## src/rtl/serial_pkg.sv

```systemverilog
// Shared types and constants for the serial-adder sequencer.
package serial_pkg;

  localparam int DEF_WIDTH = 4;

  typedef enum logic [2:0] {
    IDLE,
    LOAD,
    SHIFT,
    CAPT,
    HOLD
  } seq_state_t;

  // Bits needed to count 0..value-1; never less than one.
  function automatic int clog2(input int value);
    int r;
    r = 1;
    for (int i = 1; i < 31; i++) begin
      if ((1 << i) < value) r = i + 1;
    end
    return r;
  endfunction

endpackage

```

## src/rtl/serial_bit_counter.sv

```systemverilog
// Clearable up-counter that flags the last of WIDTH counts.
module serial_bit_counter
  import serial_pkg::*;
#(
  parameter int WIDTH = DEF_WIDTH
) (
  input  logic i_clk,
  input  logic i_rst,
  input  logic i_clr,
  input  logic i_en,
  output logic o_tc
);

  localparam int CW = clog2(WIDTH);
  localparam logic [CW-1:0] LAST = CW'(WIDTH - 1);

  logic [CW-1:0] r_count;

  always_ff @(posedge i_clk or posedge i_rst) begin
    if (i_rst) begin
      r_count <= '0;
    end else if (i_clr) begin
      r_count <= '0;
    end else if (i_en) begin
      r_count <= r_count + 1'b1;
    end
  end

  assign o_tc = (r_count == LAST);

endmodule

```

## src/rtl/serial_add_seq.sv

```systemverilog
// Operand sequencer and result collector for the bit-serial adder.
// Define SERIAL_SEQ_OVF_EN to report the carry-out of each addition on res_ovf.
module serial_add_seq
  import serial_pkg::*;
#(
  parameter int WIDTH = DEF_WIDTH
) (
  input  logic             clk,
  input  logic             reset,
  input  logic             op_valid,
  output logic             op_ready,
  input  logic [WIDTH-1:0] op_a,
  input  logic [WIDTH-1:0] op_b,
  output logic             load,
  output logic             shift,
  output logic [WIDTH-1:0] a,
  output logic [WIDTH-1:0] b,
  input  logic [WIDTH-1:0] sum,
  output logic             res_valid,
  input  logic             res_ready,
  output logic [WIDTH-1:0] res_sum,
  output logic             res_ovf
);

  seq_state_t       r_state;
  seq_state_t       w_state_nxt;
  logic             w_accept;
  logic             w_cnt_en;
  logic             w_cnt_clr;
  logic             w_tc;
  logic [WIDTH-1:0] r_a;
  logic [WIDTH-1:0] r_b;
  logic [WIDTH-1:0] r_res_sum;

  assign w_accept  = (r_state == IDLE) && op_valid;
  assign w_cnt_en  = (r_state == SHIFT);
  assign w_cnt_clr = ~w_cnt_en;

  serial_bit_counter #(
    .WIDTH(WIDTH)
  ) u_bit_cnt (
    .i_clk(clk),
    .i_rst(reset),
    .i_clr(w_cnt_clr),
    .i_en (w_cnt_en),
    .o_tc (w_tc)
  );

  always_ff @(posedge clk or posedge reset) begin
    if (reset) begin
      r_state <= IDLE;
    end else begin
      r_state <= w_state_nxt;
    end
  end

  // IDLE accept | LOAD adder load | SHIFT WIDTH shifts | CAPT sample sum | HOLD offer result
  always_comb begin
    w_state_nxt = r_state;
    op_ready    = 1'b0;
    load        = 1'b0;
    shift       = 1'b0;
    res_valid   = 1'b0;
    case (r_state)
      IDLE: begin
        op_ready = 1'b1;
        if (op_valid) w_state_nxt = LOAD;
      end
      LOAD: begin
        load        = 1'b1;
        w_state_nxt = SHIFT;
      end
      SHIFT: begin
        shift = 1'b1;
        if (w_tc) w_state_nxt = CAPT;
      end
      CAPT: begin
        w_state_nxt = HOLD;
      end
      HOLD: begin
        res_valid = 1'b1;
        if (res_ready) w_state_nxt = IDLE;
      end
      default: begin
        w_state_nxt = IDLE;
      end
    endcase
  end

  always_ff @(posedge clk or posedge reset) begin
    if (reset) begin
      r_a       <= '0;
      r_b       <= '0;
      r_res_sum <= '0;
    end else begin
      if (w_accept) begin
        r_a <= op_a;
        r_b <= op_b;
      end
      if (r_state == CAPT) begin
        r_res_sum <= sum;
      end
    end
  end

  assign a       = r_a;
  assign b       = r_b;
  assign res_sum = r_res_sum;

`ifdef SERIAL_SEQ_OVF_EN
  logic [WIDTH:0] w_wide_sum;
  logic           w_done;
  logic           r_carry;
  logic           r_res_ovf;

  // Carry is taken from the accepted operands so it lines up with the captured sum.
  assign w_wide_sum = {1'b0, op_a} + {1'b0, op_b};
  assign w_done     = (r_state == HOLD) && res_ready;

  always_ff @(posedge clk or posedge reset) begin
    if (reset) begin
      r_carry   <= 1'b0;
      r_res_ovf <= 1'b0;
    end else begin
      if (w_accept) r_carry <= w_wide_sum[WIDTH];
      if (r_state == CAPT) begin
        r_res_ovf <= r_carry;
      end else if (w_done) begin
        r_res_ovf <= 1'b0;
      end
    end
  end

  assign res_ovf = r_res_ovf;
`else
  assign res_ovf = 1'b0;
`endif

endmodule
```

## config.mk

```make
export PLATFORM = ihp-sg13g2
export DESIGN_NAME = serial_add_seq
export DESIGN_NICKNAME = d
export VERILOG_FILES = /design/src/rtl/serial_pkg.sv /design/src/rtl/serial_bit_counter.sv /design/src/rtl/serial_add_seq.sv
export SDC_FILE = /design/constraint.sdc
export NUM_CORES = 1
export LEC_CHECK = 0
export CORE_AREA = 17 17 80 83
export CTS_BUF_LIST = sg13g2_buf_2
export DETAILED_ROUTE_END_ITERATION = 7
export DIE_AREA = 0 0 97 100
export DONT_BUFFER_PORTS = 1
export GPL_TIMING_DRIVEN = 1
export PLACE_DENSITY = 0.47
export SLEW_MARGIN = 25
export SYNTH_ARGS = -nofsm -noshare
export SYNTH_HDL_FRONTEND = slang
export SYNTH_SLANG_ARGS = --single-unit
```

## constraint.sdc

```tcl
create_clock -name clk -period 1.6 [get_ports clk]
set_input_delay 0.16 -clock clk [delete_from_list [all_inputs] [get_ports clk]]
set_output_delay 0.16 -clock clk [all_outputs]
set_load 0.01 [all_outputs]
```

Yosys cells after proc, flatten, opt, wreduce, memory -nomap -nowiden
Index checks and enable logic that the tools add are counted.

$add $sub $neg: 1. Equal/unequal tests: 8. Mux-type cells: 9. Reduce and logical (&&, ||, !) cells: 3.

Operators by type and width (count): case mux 3 bit (5 select lines) (1); 2-to-1 mux 3 bit (3); == test 3 x 2 -> 1 bit (second input constant) (2); 2-to-1 mux 1 bit (4); inequality test 2 bit (second input constant) (2); == test 3 x 1 -> 1 bit (second input constant) (1); == test 3 bit (second input constant) (1); logical NOT 3 bit (1); AND reduction 3 bit (1); adder 2 x 1 -> 2 bit (second input constant) (1); == test 2 bit (second input constant) (1); 2-to-1 mux 2 bit (1); inequality test 2 x 1 -> 1 bit (second input constant) (1); logical AND 1 bit (1).

Flip-flop bits (word level): 17.

Logic depth before layout (Yosys ltp)
Gate-level depths: netlist of the first run.

Depth in word-level cells: 3. Depth in mapped cells: 3. Mapped depth without buffers: 3.

Hierarchy
Synthesis of the first run repeated with hierarchy kept, for this count alone.

Cell total of the unflattened synthesis: 57. Area, all modules: 1306.4 sq um.

By module, submodules not included: serial_add_seq (instances 1, cells an instance 47, area an instance 1126.7 sq um, seq. area each 734.8 sq um); serial_bit_counter (instances 1, cells an instance 10, area an instance 179.6 sq um, seq. area each 98.0 sq um).

Worst setup path after synthesis of the first run
OpenSTA, ideal clock, no wires.

Kind: flip-flop to flip-flop. From: reg r_state[1]. To: reg r_a[0], in the netlist a[0]. Library setup time: 118 ps. Data arrival time: 695 ps. Data required time: 1482 ps. Path slack: 787 ps. Cell stages (with the launch flop): 4. Period minus slack after synthesis: 813 ps. Cells stage by stage: dfrbpq_1 nor3_2 nand2_2 mux2_1.

Longest elaborated chain between the ends: 2.

RTL lines: start, declared (RTL line serial_add_seq.sv:25) `seq_state_t r_state;`; start signal, assigned (RTL line serial_add_seq.sv:53) `r_state <= w_state_nxt;`; logical NOT 3 bit (RTL line serial_add_seq.sv:35) `assign w_accept = (r_state == IDLE) && op_valid;`; logical AND 1 bit (RTL line serial_add_seq.sv:35); end signal, assigned (RTL line serial_add_seq.sv:97) `r_a <= op_a;`; end, declared (RTL line serial_add_seq.sv:31) `logic [WIDTH-1:0] r_a;`.

Every way passes these cells. A chain may end at the register's enable or synchronous reset.

Worst setup path after layout of the first run
Same ends and word-level chain as after synthesis.

==> results of run 1 <==
## flip-flops by register name, indices dropped and copies added, names as in the netlist
register / flops
a: 4
b: 4
res_sum: 4
u_bit_cnt.r_count: 2
r_state: 3
## worst max-delay path: cells and delay by family, from the launching register on
family,cells,cell delay [ns]
AND/OR/NAND/NOR,2,0.40
flip-flops,1,0.25
multiplexers,1,0.18
## metrics by stage
step	setup WS (ns)	util	cells	instance area, um^2	power, W
2_1_floorplan	0.7868	-	52	1259	0.001208
3_3_place_gp	0.6708	0.3337	52	1259	0.001280
3_5_place_dp	0.6505	0.3337	52	1259	0.001284
4_1_cts	0.6191	0.3500	60	1321	0.001447
5_1_grt	0.5394	0.3500	60	1321	0.001512
6_report	0.6554	0.3500	60	1321	0.001418
## cells by family (layout without fill, tap and decap cells)
group / count (synthesis) / count (layout) / share of synthesized area
muxes: 12 / 12 / 0.1729
AOI/OAI and AO/OA: 2 / 2 / 0.01582
buffers and inverters: 6 / 14 / 0.02882
xor gates and xnor gates: 2 / 2 / 0.02306
other: 1 / 1 / 0.005764
and+or+nand+nor: 12 / 12 / 0.09222
DFF: 17 / 17 / 0.6614
## final timing paths
| kind | to | slack (ns) | depth (start not counted) |
|---|---|---|---|
| worst max-delay path | a[0] | 0.66 | 3 |
| worst min-delay path | r_state[2] | 0.05 | 1 |
| worst max register to register | a[0] | 0.66 | 3 |
| worst min register to register | u_bit_cnt.r_count[0] | 0.28 | 1 |
| max in group asynchronous | res_sum[1] | 1.18 | 2 |
| min in group asynchronous | res_sum[0] | 0.13 | 1 |
## placed cells by master (no fill, tap or decap)
master | Yosys | layout
sg13g2_dfrbpq_1 | 17 | 17
sg13g2_mux2_1 | 12 | 12
sg13g2_inv_1 | 4 | 7
sg13g2_buf_2 | 0 | 5
sg13g2_nor3_1 | 3 | 3
sg13g2_nor2_1 | 2 | 2
sg13g2_and2_1 | 2 | 2
sg13g2_buf_1 | 2 | 2
sg13g2_xnor2_1 | 1 | 1
sg13g2_a22oi_1 | 1 | 1
sg13g2_nand3b_1 | 1 | 1
sg13g2_nor3_2 | 1 | 1
sg13g2_nand2_2 | 1 | 1
sg13g2_nor2b_1 | 1 | 1
sg13g2_nand2_1 | 1 | 1
sg13g2_xor2_1 | 1 | 1
sg13g2_o21ai_1 | 1 | 1
sg13g2_tielo | 1 | 1
## layer usage
layer   GRT usage  part of all wire  vias to the layer above  wire [um]
Metal5          0                 0                        -          0
Metal4          0                 0                        0          0
Metal3    0.05773              0.48                        0        996
Metal2    0.08418              0.52                      170       1065
Metal1          -                 -                      200          -
## layout make-up
| type | instances | area, um^2 |
|---|---|---|
| inverter | 4 | 21.77 |
| fill | 242 | 2453 |
| tie | 1 | 7.258 |
| clock inverter | 3 | 16.33 |
| timing repair buffer | 2 | 14.52 |
| multi-input combinational | 28 | 382.8 |
| clock buffer | 5 | 45.36 |
| sequential | 17 | 832.8 |
## where the power goes
group	internal (W)	switching, W
combinational	0.000165	0.000101
clock	0.0000675	0.0000925
sequential	0.000855	0.000138
total	0.00109	0.000331
==> reports/results.md, run 1 <==
| Metric | This run | Unit |
|---|---|---|
| Outcome | finished, final reports clean | - |
| Proportion of layout cells with a drive suffix above 1 | 0.1167 | - |
| TritonCTS clock tree | done | - |
| Synthesized area per cell | 24.22 | um^2 |
| Worst setup path category | reg2reg | - |
| Die height | 100 | um |
| Maximum number of pins on one net before global-route repair | 9 | - |
| Post-detailed-route wirelength per cell | 34.35 | um |
| Final-stage net count | 75 | - |
| Clock latency on the worst-skew pair | 0.18 | ns |
| Arrival time at the worst endpoint | 1.01 | ns |
| Antenna-violating nets left | 0 | - |
| Max rail drop VDD | 0.003311 | V |
| Cells after synthesis | 52 | - |
| Most common cell in the synthesized netlist | sg13g2_dfrbpq_1 | - |
| Final Routed Wirelength | 2.061 | mm |
| Well tap count | 0 | - |
| CTS root buffer | sg13g2_buf_2 | - |
| Max-cap viol count | 0 | - |
| Total negative slack for setup checks | 0 | ns |
| Deepest level of the CTS H-tree | 2 | - |
| CP required | 1.67 | ns |
| CTS sink cnt | 17 | - |
| Max stage delay on crit path | 0.25 | ns |
| P per Cell Area | 1074 | mW/mm^2 |
| Synth top cells by count | sg13g2_dfrbpq_1 (17), sg13g2_mux2_1 (12), sg13g2_inv_1 (4) | - |
| Antenna violations before repair | 0 | - |
| RSZ-0062 raised after global routing | no | - |
| P&R area growth vs syn | 4.899 | % |
| Top cells by area, synth | sg13g2_dfrbpq_1 (66%), sg13g2_mux2_1 (17%), sg13g2_nor3_1 (2.2%) | - |
| Worst slew margin | 0.8855 | - |
| Max Transition Viols Final | 0 | - |
| Number of global-route vias before repair | 432 | - |
| CP Capture Type | register | - |
| Total track usage | 0.03454 | - |
| Width of the die | 97 | um |
| Initial Utilization | 0.3337 | - |
| Vias per inst | 6.167 | - |
| Cell type with the highest aggregate area in the netlist | sg13g2_dfrbpq_1 | - |
| Placed wire-length estimate | 1.638 | mm |
| Clock tree skew after final layout | 0.002299 | ns |
| Hold Path Class | in2reg | - |
| Crit path max fanout | 8 | - |
| Post-cts resize count | 0 | - |
| Hold Buf Count CTS | 0 | - |
| Sequential share of the synthesized area | 0.6614 | - |
| Synth warnings | 1 | - |
| Cell at the slowest stage of the critical path | sg13g2_dfrbpq_1 | - |
| Highest achievable clock rate | 1.059 | GHz |
| Smallest hold slack | 0.05151 | ns |
| Post-synthesis cell area | 0.001259 | mm^2 |
| Startpoint of the worst-slack reg-to-reg timing path | r_state[1] | - |
| Wire length of the first global-routing pass | 3.232 | mm |
| Cells along the critical path | nor3_2, nand2_2, mux2_1 | - |
| Remaining DRCs | 0 | - |
| # Post-CTS Setup Buffers | 0 | - |
| Fraction of synthesized cell area taken by the top area cell type | 0.6614 | - |
| Measured slew at the worst slew-check pin | 0.2870 | ns |
| Aggregate global routing overflow | 0 | - |
| Die footprint | 0.009700 | mm^2 |
| Ant. Diodes | 0 | - |
| Leak Pwr | 159.3 | nW |
| Placeable core region | 0.003774 | mm^2 |
| Final weighted congestion of routability-driven global placement | 0.4669 | - |
| Number of placement rows | 16 | - |
| Number of max-fanout violations in the final report | 0 | - |
| Startpoint of the most critical hold path | res_ready | - |
| Predominant post-synthesis flop cell | sg13g2_dfrbpq_1 | - |
| Launching element type of the critical path | register | - |
| Distinct cells, synth | 17 | - |
| DRT Pass-1 Iters | 3 | - |
| Ports | 33 | - |
| Share of the clock period used by the worst path after layout | 0.5904 | - |
| DRT iter0 DRCs | 21 | - |
| Net count after synthesis | 68 | - |
| Total of endpoints with negative setup slack in the final report | 0 | - |
| Final period demand of the worst path | 0.9446 | ns |
| Number of buffers on the longest clock path | 2 | - |
| Quantity of I/O buffers inserted on ports | 0 | - |
| Number of synthesized register bits | 17 | - |
| Total vias in the final route | 370 | - |
| Count of endpoints failing hold in the final timing report | 0 | - |
| Number of buffers added by the clock tree synthesis step | 5 | - |
| Critical Path Source | r_state[1] | - |
| Clock-pin transition on the worst setup and hold timing paths | 0.05 | ns |
(Power assumes the default switching activity.)
==> run 2: changes to the inputs <==
- ABC_AREA: not set -> 1
- PLACE_DENSITY: 0.47 -> 0.49
- clock period: 1.6 -> 0.9 ns (I/O delays scaled with it)
==> run 2 against run 1 <==
  * Register-to-register slack lost 0.56 ns
  * Critical path type is now reg2out
  * Sequential power grew 73%
  * Non-clock buffer count grew 13
  * Cell count grew 57%
  * Critical endpoint is now load
  * Count of clock-buffer cells in the layout is the same
  * Critical path depth is the same
  * Area after synthesis grew 7.5%
==> reports/results.md, run 2 <==
| Metric | This run | Unit | Change |
|---|---|---|---|
| Outcome | finished, final reports clean | - |  |
| Max rail drop VDD | 0.008444 | V | +160% |
| Net count after synthesis | 91 | - | +34% |
| Distinct cells, synth | 15 | - | -2 |
| Top library cells by usage in the layout, fill and taps aside | sg13g2_inv_1 (17), sg13g2_dfrbpq_1 (15), sg13g2_nand2_1 (10) | - |  |
| Sequential share of the synthesized area | 0.6153 | - | -0.04612 |
| Post-synthesis compound-gate area fraction | 0.05362 | - | +0.03780 |
| Top cells by area, synth | sg13g2_dfrbpq_1 (62%), sg13g2_inv_1 (6.0%), sg13g2_mux2_1 (5.4%) | - |  |
| Wire length of the first global-routing pass | 3.758 | mm | +16% |
| Deepest level of the CTS H-tree | 2 | - | unchanged |
| Number of max-fanout violations in the final report | 0 | - | unchanged |
| Antenna-violating nets left | 0 | - | unchanged |
| Worst path top cell family by delay | flip-flops | - |  |
| Max Transition Viols Final | 0 | - | unchanged |
| Most common cell in the synthesized netlist | sg13g2_dfrbpq_1 | - |  |
| Final weighted congestion of routability-driven global placement | 0.4804 | - | +2.9% |
| CTS root buffer | sg13g2_buf_2 | - |  |
| Final period demand of the worst path | 0.8382 | ns |  |
| Total track usage | 0.03900 | - | +0.004457 |
| Final core utilization | 0.4029 | - | +0.05289 |
| Number of buffer and inverter stages on the critical path | 2 | - | +2 |
| Mux share of post-synthesis cell area | 0.05362 | - | -0.1193 |
| Number of global-route vias before repair | 574 | - | +33% |
| P per Cell Area | 1679 | mW/mm^2 | +56% |
| Most repeated library cell on the critical path | sg13g2_buf_1 | - |  |
| Combinational family with the most area after synthesis | simple AND/OR/NAND/NOR gates | - |  |
| Well tap count | 0 | - | unchanged |
| Synth top cells by count | sg13g2_dfrbpq_1 (17), sg13g2_inv_1 (15), sg13g2_nand2_1 (10) | - |  |
| Worst setup path category | reg2out | - |  |
| Initial Utilization | 0.3587 | - | +0.02500 |
| Clock tree skew after final layout | 0.004684 | ns | +0.002384 ns |
| Synthesized area per cell | 18.05 | um^2 | -25% |
| Hold Path Class | in2reg | - |  |
| Cells along the critical path | buf_1, nor3_1, buf_1 | - |  |
| Number of placement rows | 16 | - | unchanged |
| Post-detailed-route wirelength per cell | 25.19 | um | -27% |
| Count of placed standard cells in the final layout, fillers left out | 94 | - | +57% |
| Xor and xnor fraction of the mapped netlist area | 0 | - | -0.02306 |
| Number of buffers added by the clock tree synthesis step | 5 | - | unchanged |
| Placed wire-length estimate | 1.865 | mm | +14% |
| Remaining DRCs | 0 | - | unchanged |
| Post-placement setup slack | 0.04769 | ns | -0.6028 ns |
| Cells after synthesis | 75 | - | +44% |
| Predominant post-synthesis flop cell | sg13g2_dfrbpq_1 | - |  |
| Total negative slack for setup checks | 0 | ns | unchanged |
| Launching element type of the critical path | register | - |  |
| Synth warnings | 1 | - | unchanged |
| Placeable core region | 0.003774 | mm^2 | unchanged |
| CTS sink cnt | 17 | - | unchanged |
| Highest achievable clock rate | 1.193 | GHz |  |
| Fraction of synthesized cell area taken by the top area cell type | 0.6153 | - | -0.04612 |
| Number of cells after detailed placement | 79 | - | +52% |
| Crit path max fanout | 5 | - | -3 |
| Ports | 33 | - | unchanged |
| Width of the die | 97 | um | unchanged |
| Die footprint | 0.009700 | mm^2 | unchanged |
| Crit path setup slack, layout | 0.06175 | ns | -0.5936 ns |
| Worst slew margin | 0.9071 | - | +0.02153 |
| Share of the clock period used by the worst path after layout | 0.9314 | - |  |
| Final-stage net count | 109 | - | +45% |
| Max stage delay on crit path | 0.21 | ns | -0.04 ns |
| Clock-pin transition on the worst setup and hold timing paths | 0.05 | ns | about the same |
| Die height | 100 | um | unchanged |
| Cell type with the highest aggregate area in the netlist | sg13g2_dfrbpq_1 | - |  |
| Post-synthesis cell area | 0.001354 | mm^2 | +7.5% |
| DRT Pass-1 Iters | 4 | - | +1 |
| Share of synthesized cell area in and, or, nand and nor gates | 0.1568 | - | +0.06461 |
| Clock latency on the worst-skew pair | 0.19 | ns | about the same |
| Arrival time at the worst endpoint | 0.75 | ns | -0.26 ns |
| Total of endpoints with negative setup slack in the final report | 0 | - | unchanged |
| Count of endpoints failing hold in the final timing report | 0 | - | unchanged |
| Max-cap viol count | 0 | - | unchanged |
| Aggregate global routing overflow | 0 | - | unchanged |
| Leak Pwr | 149.3 | nW | -6.3% |
| Vias per inst | 5.277 | - | -14% |
| Number of buffers on the longest clock path | 2 | - | unchanged |
| Most common cell after layout, fill and taps aside | sg13g2_inv_1 | - |  |
| Number of synthesized register bits | 17 | - | unchanged |
| Quantity of I/O buffers inserted on ports | 0 | - | unchanged |
| RSZ-0062 raised after global routing | yes | - |  |
| Measured slew at the worst slew-check pin | 0.2330 | ns | -0.05398 ns |
| CP Capture Type | output port | - |  |
| Cell at the slowest stage of the critical path | sg13g2_dfrbpq_2 | - |  |
| CP required | 0.81 | ns | -0.86 ns |
| Register-to-register setup slack | 0.10 | ns | -0.56 ns |
| DRT iter0 DRCs | 32 | - | +52% |
| Antenna violations before repair | 0 | - | unchanged |
| Maximum number of pins on one net before global-route repair | 9 | - | unchanged |
| Final Routed Wirelength | 2.368 | mm | +15% |
| Ant. Diodes | 0 | - | unchanged |
| Proportion of layout cells with a drive suffix above 1 | 0.1277 | - | +0.01099 |
| P&R area growth vs syn | 12.33 | % |  |
| TritonCTS clock tree | done | - |  |
| Total vias in the final route | 496 | - | +34% |
-- run 2: repair_timing --
item | CTS | global route
hold endpoints to repair | 4 | 2
setup endpoints to repair | 0 | 12
hold buffers | 4 | 2
setup buffers | 0 | 1
resized for setup | 0 | 5
-- run 2: worst reg2reg max path: cells and delay by family (launching register included) --
kind	cells	stage delay, ns
flip-flops	1	0.21
AND/OR/NAND/NOR	2	0.23
AO/OA/AOI/OAI	1	0.08
buffers and inverters	1	0.15
-- run 2: layout make-up --
| type | count | area [um^2] |
|---|---|---|
| multi-input combinational | 38 | 357.4 |
| timing repair buffer | 15 | 174.2 |
| clock inverter | 3 | 16.33 |
| inverter | 15 | 83.46 |
| tie | 1 | 7.258 |
| clock buffer | 5 | 45.36 |
| fill | 232 | 2253 |
| sequential | 17 | 836.4 |
-- run 2: path summary, 6_finish.rpt --
path | from | to | cells after the start
setup / recovery | r_state[1] | load | 3
hold / removal | op_a[1] | a[1] | 2
setup reg to reg | r_state[0] | b[2] | 4
hold reg to reg | u_bit_cnt.r_count[0] | u_bit_cnt.r_count[0] | 1
max in group asynchronous | reset | res_sum[0] | 2
min in group asynchronous | reset | res_sum[3] | 1
-- run 2: layer usage --
layer	routed length [um]	track usage
Metal2	1246	0.09217
Metal4	2	0
Metal3	1119	0.06722
Metal5	0	0
-- run 2: kinds of logic after synthesis --
family | after synthesis
simple gates | 26
other cells | 1
buf+inv | 19
compound gates | 8
flops | 17
mux | 4
-- run 2: per-stage QoR --
step	hold slack, ns	total power, W	cell area, um^2
floorplan	0.1997	0.002144	1354
global placement	0.2036	0.002232	1337
detailed placement	0.2032	0.002253	1337
CTS	0.0004257	0.002551	1464
global route	0.009369	0.002740	1520
finish	0.01526	0.002552	1520
-- run 2: power breakdown --
part / internal (W) / switching, W
combinational: 0.000260 / 0.000285
sequential: 0.00151 / 0.000209
clock: 0.000120 / 0.000171
total: 0.00189 / 0.000665
==> run 3: changes to the inputs <==
- HOLD_SLACK_MARGIN: not set -> 0.12
==> run 3 against run 2 <==
  * Non-clock buffer count is 8 higher
  * Via count is 5.4% higher
  * Critical endpoint is now b[0]
  * Register-to-register slack worse by 0.02 ns
  * Power is 1.7% higher
  * Clock skew is 0.00067 ns lower
  * Critical path type is now reg2reg
  * Sequential share of layout area is 4.7 points lower
  * Largest cell class unchanged
==> reports/results.md, run 3 (synthesis gave the netlist of run 2 again) <==
| Metric | This run | Unit | Change |
|---|---|---|---|
| Clock tree skew after final layout | 0.004009 | ns | -0.0006749 ns |
| Remaining DRCs | 0 | - | unchanged |
| Worst setup path category | reg2reg | - |  |
| Smallest hold slack | 0.1636 | ns | +0.1483 ns |
| Outcome | finished, final reports clean | - |  |
| Width of the die | 97 | um | unchanged |
| TritonCTS clock tree | done | - |  |
| Top library cells by usage in the layout, fill and taps aside | sg13g2_inv_1 (17), sg13g2_dlygate4sd3_1 (15), sg13g2_dfrbpq_1 (14) | - |  |
| Total negative slack for setup checks | 0 | ns | unchanged |
| Number of cells after detailed placement | 79 | - | unchanged |
| Total of endpoints with negative setup slack in the final report | 0 | - | unchanged |
| Number of cells on the worst reg-to-reg path | 4 | - | unchanged |
| CTS root buffer | sg13g2_buf_2 | - |  |
| Number of buffers on the longest clock path | 2 | - | unchanged |
| CTS sink cnt | 17 | - | unchanged |
| Final period demand of the worst path | 0.8226 | ns | -0.01565 ns |
| RSZ-0062 raised after global routing | no | - |  |
| Arrival time at the worst endpoint | 0.88 | ns | +0.13 ns |
| Proportion of layout cells with a drive suffix above 1 | 0.1471 | - | +0.01940 |
| Count of placed standard cells in the final layout, fillers left out | 102 | - | +8.5% |
| Destination of the worst register-to-register timing path | b[0] | - |  |
| Placeable core region | 0.003774 | mm^2 | unchanged |
| Antenna violations before repair | 0 | - | unchanged |
| Maximum number of pins on one net before global-route repair | 9 | - | unchanged |
| Top routing layer used | Metal4 | - |  |
| Number of buffers added by the clock tree synthesis step | 5 | - | unchanged |
| Clock-pin transition on the worst setup and hold timing paths | 0.06 | ns | about the same |
| DRT iter0 DRCs | 29 | - | -9.4% |
| Startpoint of the worst-slack reg-to-reg timing path | r_state[0] | - |  |
| Well tap count | 0 | - | unchanged |
| Clock latency on the worst-skew pair | 0.19 | ns | about the same |
| Most common cell after layout, fill and taps aside | sg13g2_inv_1 | - |  |
| Die footprint | 0.009700 | mm^2 | unchanged |
| Share of the clock period used by the worst path after layout | 0.9140 | - | -0.01739 |
| Crit path setup slack, layout | 0.07740 | ns | +0.01565 ns |
| Launching element type of the critical path | register | - |  |
| Routed wire length on Metal3 | 1.127 | mm | +0.71% |
| Max-cap viol count | 0 | - | unchanged |
| Final weighted congestion of routability-driven global placement | 0.4804 | - | unchanged |
| Post-detailed-route wirelength per cell | 24.69 | um | -2.0% |
| Deepest level of the CTS H-tree | 2 | - | unchanged |
| Vias per inst | 5.127 | - | -2.8% |
| Wire length the detailed router placed on Metal2 | 1.381 | mm | +11% |
| Total track usage | 0.04223 | - | +0.003232 |
| Worst Hold Depth | 3 | - | +1 |
| Initial Utilization | 0.3587 | - | unchanged |
| Antenna-violating nets left | 0 | - | unchanged |
| Ant. Diodes | 0 | - | unchanged |
| Number of global-route vias before repair | 628 | - | +9.4% |
| Count of endpoints failing hold in the final timing report | 0 | - | unchanged |
| Crit path max fanout | 5 | - | unchanged |
| Total vias in the final route | 523 | - | +5.4% |
| CP Capture Type | register | - |  |
| Number of placement rows | 16 | - | unchanged |
| DRT Pass-1 Iters | 3 | - | -1 |
| Die height | 100 | um | unchanged |
| Leak Pwr | 142.6 | nW | -4.4% |
| Quantity of I/O buffers inserted on ports | 0 | - | unchanged |
| Startpoint of the most critical hold path | op_valid | - |  |
| Final-stage net count | 117 | - | +7.3% |
| Sink of the worst hold path | a[3] | - |  |
| Max Transition Viols Final | 0 | - | unchanged |
| P per Cell Area | 1557 | mW/mm^2 | -7.3% |
| Layout fillers | 223 | - | -3.9% |
| Final Routed Wirelength | 2.518 | mm | +6.3% |
| Hold Path Class | in2reg | - |  |
| Measured slew at the worst slew-check pin | 0.2635 | ns | +0.03054 ns |
| WL Metal4 | 10 | um | +400% |
| Ports | 33 | - | unchanged |
| Placed wire-length estimate | 1.865 | mm | unchanged |
| Number of max-fanout violations in the final report | 0 | - | unchanged |
| Register-to-register setup slack | 0.08 | ns | -0.02 ns |
| P&R area growth vs syn | 23.19 | % |  |
| Worst slew margin | 0.8949 | - | -0.01218 |
| Max rail drop VDD | 0.007278 | V | -14% |
| Aggregate global routing overflow | 0 | - | unchanged |
| Post-placement setup slack | 0.04769 | ns | unchanged |
| Wire length of the first global-routing pass | 4.082 | mm | +8.6% |
| CP required | 0.96 | ns | +0.15 ns |
| Highest achievable clock rate | 1.216 | GHz | +1.9% |
run 3: worst max path at each step:
stage,startpoint,endpoint
4_1_cts,r_state[0],shift
3_3_place_gp,r_state[0],b[1]
6_report,r_state[0],b[0]
3_5_place_dp,r_state[0],b[2]
2_1_floorplan,r_state[0],a[0]
5_1_grt,r_state[2],res_sum[1]
run 3: critical path, cell delays in order (launching register included):
cell	delay, ns
sg13g2_dfrbpq_2	0.21
sg13g2_nor2_2	0.09
sg13g2_nand3_1	0.14
sg13g2_buf_1	0.14
sg13g2_o21ai_1	0.11
run 3: area by class of cell:
type | count | area [um^2] | share of cell area
Sequential cell | 17 | 838.3 | 0.5027
Multi-Input combinational cell | 38 | 368.3 | 0.2209
Timing Repair Buffer | 23 | 308.4 | 0.1850
Inverter | 15 | 83.46 | 0.05005
Clock buffer | 5 | 45.36 | 0.02720
Clock inverter | 3 | 16.33 | 0.009793
Tie cell | 1 | 7.258 | 0.004353
run 3: metrics by stage:
step                      utilization  total power (W)  cell area, um^2
final                          0.4418         0.002596             1667
after global routing           0.4418         0.002784             1667
after CTS                      0.4356         0.002581             1644
after detailed placement       0.3543         0.002253             1337
after global placement         0.3543         0.002232             1337
after floorplan                     -         0.002144             1354
run 3: power breakdown:
group	internal [W]	switching, W
registers	0.00151	0.000213
logic	0.000277	0.000301
clock network	0.000120	0.000173
total	0.00191	0.000687
run 3: metal layers:
metal,up-vias,GRT usage
Metal5,-,0
Metal4,0,0
Metal3,4,0.06950
Metal2,224,0.1044
Metal1,295,-
run 3: timing repair:
action                                 CTS  global route
gates resized for setup                  0             9
setup endpoints to repair                0            13
endpoints found under the hold margin   15             0
hold buffers                            15             0
setup buffers                            0             0
